`src/rtl/adc_capture_ctrl.sv`:
```
// Capture controller: records CapLast+1 multi-channel ADC frames into BRAM on a CapStart rise.
// Optional decimation is enabled by defining ADC_CAP_DECIM_EN (adds the CapDecim port).
module adc_capture_ctrl #(
  parameter int C_AdcChnls    = 8,
  parameter int C_AdcSmplBits = 16,
  parameter int C_AddrBits    = 14
) (
  input  logic                                AdcFrmClk,
  input  logic                                SysRst_n,
  input  logic                                AdcDataValid,
  input  logic [C_AdcChnls*C_AdcSmplBits-1:0] AdcData,
  input  logic                                CapStart,
  input  logic [C_AddrBits-1:0]               CapLast,
`ifdef ADC_CAP_DECIM_EN
  input  logic [7:0]                          CapDecim,
`endif
  output logic                                CapBusy,
  output logic                                CapDone,
  output logic                                CapAbort,
  output logic [C_AddrBits-1:0]               BramAddr,
  output logic [C_AdcChnls*C_AdcSmplBits-1:0] BramDin,
  output logic                                BramWe
);
  typedef enum logic [1:0] {IDLE, CAPT, DONE} state_t;

  state_t                state;
  logic                  start_s1, start_s2, start_prev;
  logic                  start_edge;
  logic [C_AddrBits-1:0] last;
  logic                  wr_frm;

  assign start_edge = start_s2 & ~start_prev;

`ifdef ADC_CAP_DECIM_EN
  logic [7:0] decim, dcnt;
  // dcnt counts frames since the last write; a frame is written once it reaches the latched ratio
  assign wr_frm = (dcnt == decim);
`else
  assign wr_frm = 1'b1;
`endif

  always_ff @(posedge AdcFrmClk or negedge SysRst_n) begin
    if (!SysRst_n) begin
      start_s1   <= 1'b0;
      start_s2   <= 1'b0;
      start_prev <= 1'b0;
      state      <= IDLE;
      last       <= '0;
      CapBusy    <= 1'b0;
      CapDone    <= 1'b0;
      CapAbort   <= 1'b0;
      BramWe     <= 1'b0;
      BramAddr   <= '0;
      BramDin    <= '0;
`ifdef ADC_CAP_DECIM_EN
      decim      <= '0;
      dcnt       <= '0;
`endif
    end else begin
      start_s1   <= CapStart;
      start_s2   <= start_s1;
      start_prev <= start_s2;
      case (state)
        IDLE: begin
          BramWe   <= 1'b0;
          BramAddr <= '0;
          BramDin  <= '0;
          if (start_edge && AdcDataValid) begin
            state    <= CAPT;
            last     <= CapLast;
            CapBusy  <= 1'b1;
            CapDone  <= 1'b0;
            CapAbort <= 1'b0;
            BramWe   <= 1'b1;
            BramDin  <= AdcData;
`ifdef ADC_CAP_DECIM_EN
            decim    <= CapDecim;
            dcnt     <= '0;
`endif
          end
        end
        CAPT: begin
          // Completion wins over a dropped link: every requested frame is already stored.
          if (BramWe && BramAddr == last) begin
            state    <= DONE;
            BramWe   <= 1'b0;
            BramAddr <= '0;
            BramDin  <= '0;
          end else if (!AdcDataValid) begin
            state    <= IDLE;
            CapBusy  <= 1'b0;
            CapAbort <= 1'b1;
            BramWe   <= 1'b0;
            BramAddr <= '0;
            BramDin  <= '0;
          end else begin
            BramWe <= wr_frm;
            if (wr_frm) begin
              BramAddr <= BramAddr + 1'b1;
              BramDin  <= AdcData;
            end
`ifdef ADC_CAP_DECIM_EN
            dcnt <= wr_frm ? 8'd0 : dcnt + 8'd1;
`endif
          end
        end
        DONE: begin
          state   <= IDLE;
          CapBusy <= 1'b0;
          CapDone <= 1'b1;
        end
        default: state <= IDLE;
      endcase
    end
  end
endmodule

```
`config.mk`:
```
export PLATFORM = ihp-sg13g2
export DESIGN_NAME = adc_capture_ctrl
export DESIGN_NICKNAME = d
export VERILOG_FILES = /design/src/rtl/adc_capture_ctrl.sv
export SDC_FILE = /design/constraint.sdc
export NUM_CORES = 1
export LEC_CHECK = 0
export BUFFER_PORTS_ARGS = -buffer_cell sg13g2_buf_2
export CELL_PAD_IN_SITES_DETAIL_PLACEMENT = 0
export CELL_PAD_IN_SITES_GLOBAL_PLACEMENT = 1
export CORE_MARGIN = 25
export CORE_UTILIZATION = 35
export CTS_CLUSTER_SIZE = 7
export DETAILED_ROUTE_END_ITERATION = 6
export GPL_ROUTABILITY_DRIVEN = 1
export HOLD_SLACK_MARGIN = 0.03
export PLACE_DENSITY_LB_ADDON = 0.1
export REMOVE_ABC_BUFFERS = 1
export SKIP_LAST_GASP = 1
export SYNTH_ARGS = -nofsm -noshare
export SYNTH_HDL_FRONTEND = slang
export SYNTH_SLANG_ARGS = --single-unit
```
`constraint.sdc`:
```
create_clock -name AdcFrmClk -period 1.5 [get_ports AdcFrmClk]
set_input_delay 0.075 -clock AdcFrmClk [delete_from_list [all_inputs] [get_ports AdcFrmClk]]
set_output_delay 0.075 -clock AdcFrmClk [all_outputs]
set_load 0.005 [all_outputs]
```
# After elaboration in Yosys (flattened, before gate mapping)
# Index checks and enable logic that the tools add are counted.
# word_totals
elab_cells,56
reg_bits,165
# op_classes
reduce_logical,11
eq_ne,7
mux,24
bitwise,2
add_sub_neg,1
# ops
op,count
$mux W128,3
$pmux W128 S2,1
$mux W14,2
$pmux W14 S2,1
$add A14 B1 Y14 const B,1
$eq A14 B14 Y1,1
$mux W1,9
$reduce_and A4 Y1,2
$mux W2,3
$ne A2 B2 Y1 const B,3
$pmux W1 S2,3
$reduce_and A2 Y1,3
$pmux W2 S2,1
$reduce_bool A2 Y1,2
$ne A3 B3 Y1 const B,1
$pmux W1 S3,1
$reduce_bool A3 Y1,1
$eq A2 B1 Y1 const B,1
$eq A2 B2 Y1 const B,1
$logic_and A1 B1 Y1,2
$logic_not A2 Y1,1
$and A1 B1 Y1,1
$not A1 Y1,1

# Depth between registers and ports, before layout
# logic_depth
word_depth,5
mapped_depth,8
ltp_nobuf,5

# Worst setup path after synthesis
# OpenSTA, ideal clock, no wires.
# synth_timing
kind,register to register
startpoint,reg BramAddr[3]
endpoint,reg BramDin[86]
period_less_slack_ns,1.201
arrival_ns,1.083
stages_incl_launch_ff,9
t_required_ns,1.383
n_path_buf,3
slack_ns,0.299
setup_time_ns,0.117
cell_sequence,dfrbpq_1 -> buf_1 -> xnor2_1 -> and4_1 -> nand4_1 -> a21oi_2 -> buf_4 -> buf_8 -> nor2_1
# synth_between
elab_chain_len,4
# synth_rtl
element,line,text
"start, declared",20,"output logic [C_AddrBits-1:0] BramAddr,"
"start signal, assigned",99,BramAddr <= BramAddr + 1'b1;
$eq A14 B14 Y1,84,if (BramWe && BramAddr == last) begin
$logic_and A1 B1 Y1,84,
$mux W128,84,
$pmux W128 S2,63,case (state)
"end signal, assigned",75,BramDin <= AdcData;
"end signal, assigned",100,BramDin <= AdcData;
"end, declared",21,"output logic [C_AdcChnls*C_AdcSmplBits-1:0] BramDin,"
# No other way between the ends.
# A chain may end at the register's enable or synchronous reset.

# Worst setup path in the final report
# layout_timing
startpoint,reg BramAddr[0]
endpoint,reg BramDin[42]
# The elaborated chain is that of the path after synthesis.

==> summary.md <==
| Metric | Value |
|---|---|
| Status | `finished, violations left` |
| Synth Instances | `roughly 770` |
| Port bufs | `about 290` |
| Vias in the first global route | `between 7000 and 8000` |
| DP HPWL | `approximately 30 mm` |
| Max-slew violations | `0` |
| Top cells by area, synth | `dfrbpq_1 (59%), a21oi_1 (8.8%), and2_1 (8.7%), nor2_1 (7.1%), buf_1 (2.3%)` |
| Tot Pwr | `12.05 mW` |
| #FFs+latches synth | `~170` |
| Drt drc | `0` |
| Period utilization | `93.25%` |
| Grt ovf | `0` |
| Slew headroom | `slightly below 90%` |
| Drt pass-1 iters | `4` |
| Htree depth | `5` |
| Final Hold Vio Count | `0` |
| Setup violators final | `0` |
| Largest net degree at the start of global routing | `17` |
| Worst slack, placed | `roughly 76 ps` |
| Initial Util | `approximately 36%` |
| Avg Vias per Cell | `between 5 and 6` |
| Yosys cell types | `27` |
| DR iter-0 viols | `265` |
| Gpl congestion | `0.5744` |
| Synth Cell Area | `approximately 14000 um2` |
| Worst path required time | `1750 ps` |
| First-pass GRT wire length | `roughly 57 mm` |
| # IOs | `about 300` |
| Antenna-violating nets left | `0` |
| TNS Setup | `0 ps` |
| Kind of end point of the critical path | `register` |
| # fillers | `around 2100` |
| Initial antenna violation count | `0` |
| Worst endpoint data arrival time | `around 1700 ps` |
| Tap cell count | `0` |
| Placed cells | `approximately 1100` |
| Critical-path maximum fanout | `8` |
| Clock Root Buffer | `buf_8` |
| Nets@finish | `roughly 1500` |
| CTS tree | `built` |
| Clock Latency Late Sink | `about 370 ps` |
| Clock Skew | `7.708 ps` |
| Die area | `around 60000 um2` |
| Routed WL | `38.59 mm` |
| N_diodes | `0` |
| Max-cap violations | `0` |
| CTS sink count | `about 170` |
| Sequential area share after synthesis | `59.20%` |
| Area of the core | `approximately 38000 um2` |
| Vias | `7008` |
| Die height | `about 250 um` |
| Synth area leader | `dfrbpq_1` |
| Share of layout cells above drive strength 1 | `28.33%` |
| FMAX | `roughly 710 MHz` |
| Critical path class | `register to register` |
| Hold Crit Class | `input port to asynchronous set/reset pin` |
| Placed Area | `between 15000 and 20000 um2` |
| Cts bufs inserted | `between 40 and 50` |
| Mean Syn Cell Area | `roughly 18 um2` |
| Tot GR Track Use | `8.204%` |
| Post-synth top area share | `59.20%` |
| Yosys warning total | `1` |
| Pins over their fanout limit | `1` |
| CTS clk-pin slew, worst paths | `approximately 20 ps` |
| Failing checks | `max-fanout violations` |
| Worst VDD drop | `roughly 9 mV` |
| Worst-Margin Slew | `between 200 and 300 ps` |
| Setup crit start kind | `register` |
| Fin crit period | `approximately 1400 ps` |
| Post-layout worst setup margin | `between 100 and 150 ps` |
| Post-route insts no fill | `between 1000 and 1500` |
| Die Width | `approximately 250 um` |
| Rows | `51` |
| Design Area, Final | `between 20000 and 25000 um2` |
| CTS max path bufs | `3` |
| Layout area overhead | `51.16%` |
| DR WL/cell | `29.24 um` |
| P_leak | `between 1000 and 1500 nW` |
| Pwr Density | `approximately 600 nW/um2` |
==> worst max-delay path, stage by stage (launching register included) <==
cell      delay [ps]
dfrbpq_1         190
xor2_1           110
nor4_1           170
nand4_1          150
buf_2            120
a21oi_2          130
buf_8            130
buf_8             80
buf_1            140
nor2_1            70
==> synth_stat cells <==
master      n
a21o_1      1
a21oi_1   132
a21oi_2     1
and2_1    131
and3_1      3
and3_2      2
and4_1      5
buf_1      44
buf_2       7
buf_4       2
buf_8      12
dfrbpq_1  165
inv_1      14
mux2_1     16
nand2_1    19
nand2b_1    2
nand3_1     8
nand3b_1    1
nand4_1    12
nor2_1    133
nor2_2      1
nor3_1      5
nor4_1     13
o21ai_1    18
or4_1       2
xnor2_1     5
xor2_1     11
==> final timing paths <==
path                        startpoint     endpoint  slack [ps]  cells after the start
max in group asynchronous     SysRst_n  BramDin[31]         990                      3
min reg2reg                   start_s1     start_s2         190                      0
max reg2reg                BramAddr[0]  BramDin[42]         100                      9
min                           SysRst_n      last[1]         100                      2
max                        BramAddr[0]  BramDin[42]         100                      9
min in group AdcFrmClk        CapStart     start_s1         190                      2
==> repair_timing <==
item / in CTS / in global routing
setup endpoints to repair: 0 / 93
hold buffers: 144 / 0
setup buffers: 0 / 2
gates resized for setup: 0 / 2
hold endpoints to repair: 144 / 0
==> sequential cells by signal, summed over array words and instances, names as in the netlist <==
signal      count
last           14
BramAddr       14
CapBusy         1
state           2
start_s2        1
start_prev      1
start_s1        1
BramDin       128
BramWe          1
CapDone         1
CapAbort        1
==> cells in the final DEF (no fill, tap or decap), drive strengths merged, types with 8 or more instances in the layout <==
cell type / count
inv: 19
mux2: 16
dlygate4sd3: 144
nand2: 19
buf: 471
nor2: 134
nor4: 13
xor2: 11
and2: 131
o21ai: 18
nand4: 12
dfrbpq: 165
nand3: 8
a21oi: 133
==> power by group <==
part           total, mW  internal (mW)  switching, mW
sequential          6.42           6.31          0.111
clock               4.63           3.17           1.45
combinational       1.00          0.609          0.391
==> kinds of logic (layout without fill, tap and decap cells) <==
family,count (synthesis),count (layout),share of synthesized area [%]
multiplexers,16,16,2.126
buffers and inverters,79,634,5.648
XOR/XNOR,16,16,1.701
AO/OA/AOI/OAI,152,152,10.17
flip-flops,165,165,59.20
AND/OR/NAND/NOR,337,337,21.16
==> layout make-up <==
cell class / instances / area [um2] / area share, %
repair buffers: 566 / 6138 / 29.74
clock buffers: 49 / 1504 / 7.288
flip-flops and latches: 165 / 8083 / 39.16
clock inverters: 5 / 27.22 / 0.1319
inverters: 14 / 76.20 / 0.3692
multi-input cells: 521 / 4810 / 23.31
==> through the flow <==
stage	utilization [%]	hold slack, ps
2_1_floorplan	-	107.2
3_3_place_gp	44.08	185.5
3_5_place_dp	44.08	177.7
4_1_cts	54.31	107.8
5_1_grt	54.40	135.7
6_report	54.40	104.7
==> layer usage <==
| metal | GRT usage (%) | wire length [um] |
|---|---|---|
| Metal2 | 20.13 | 20740 |
| Metal3 | 13.31 | 17360 |
| Metal4 | 0.07731 | 489 |
| Metal5 | 0 | 7 |
Power figures use the tool's default switching activity.
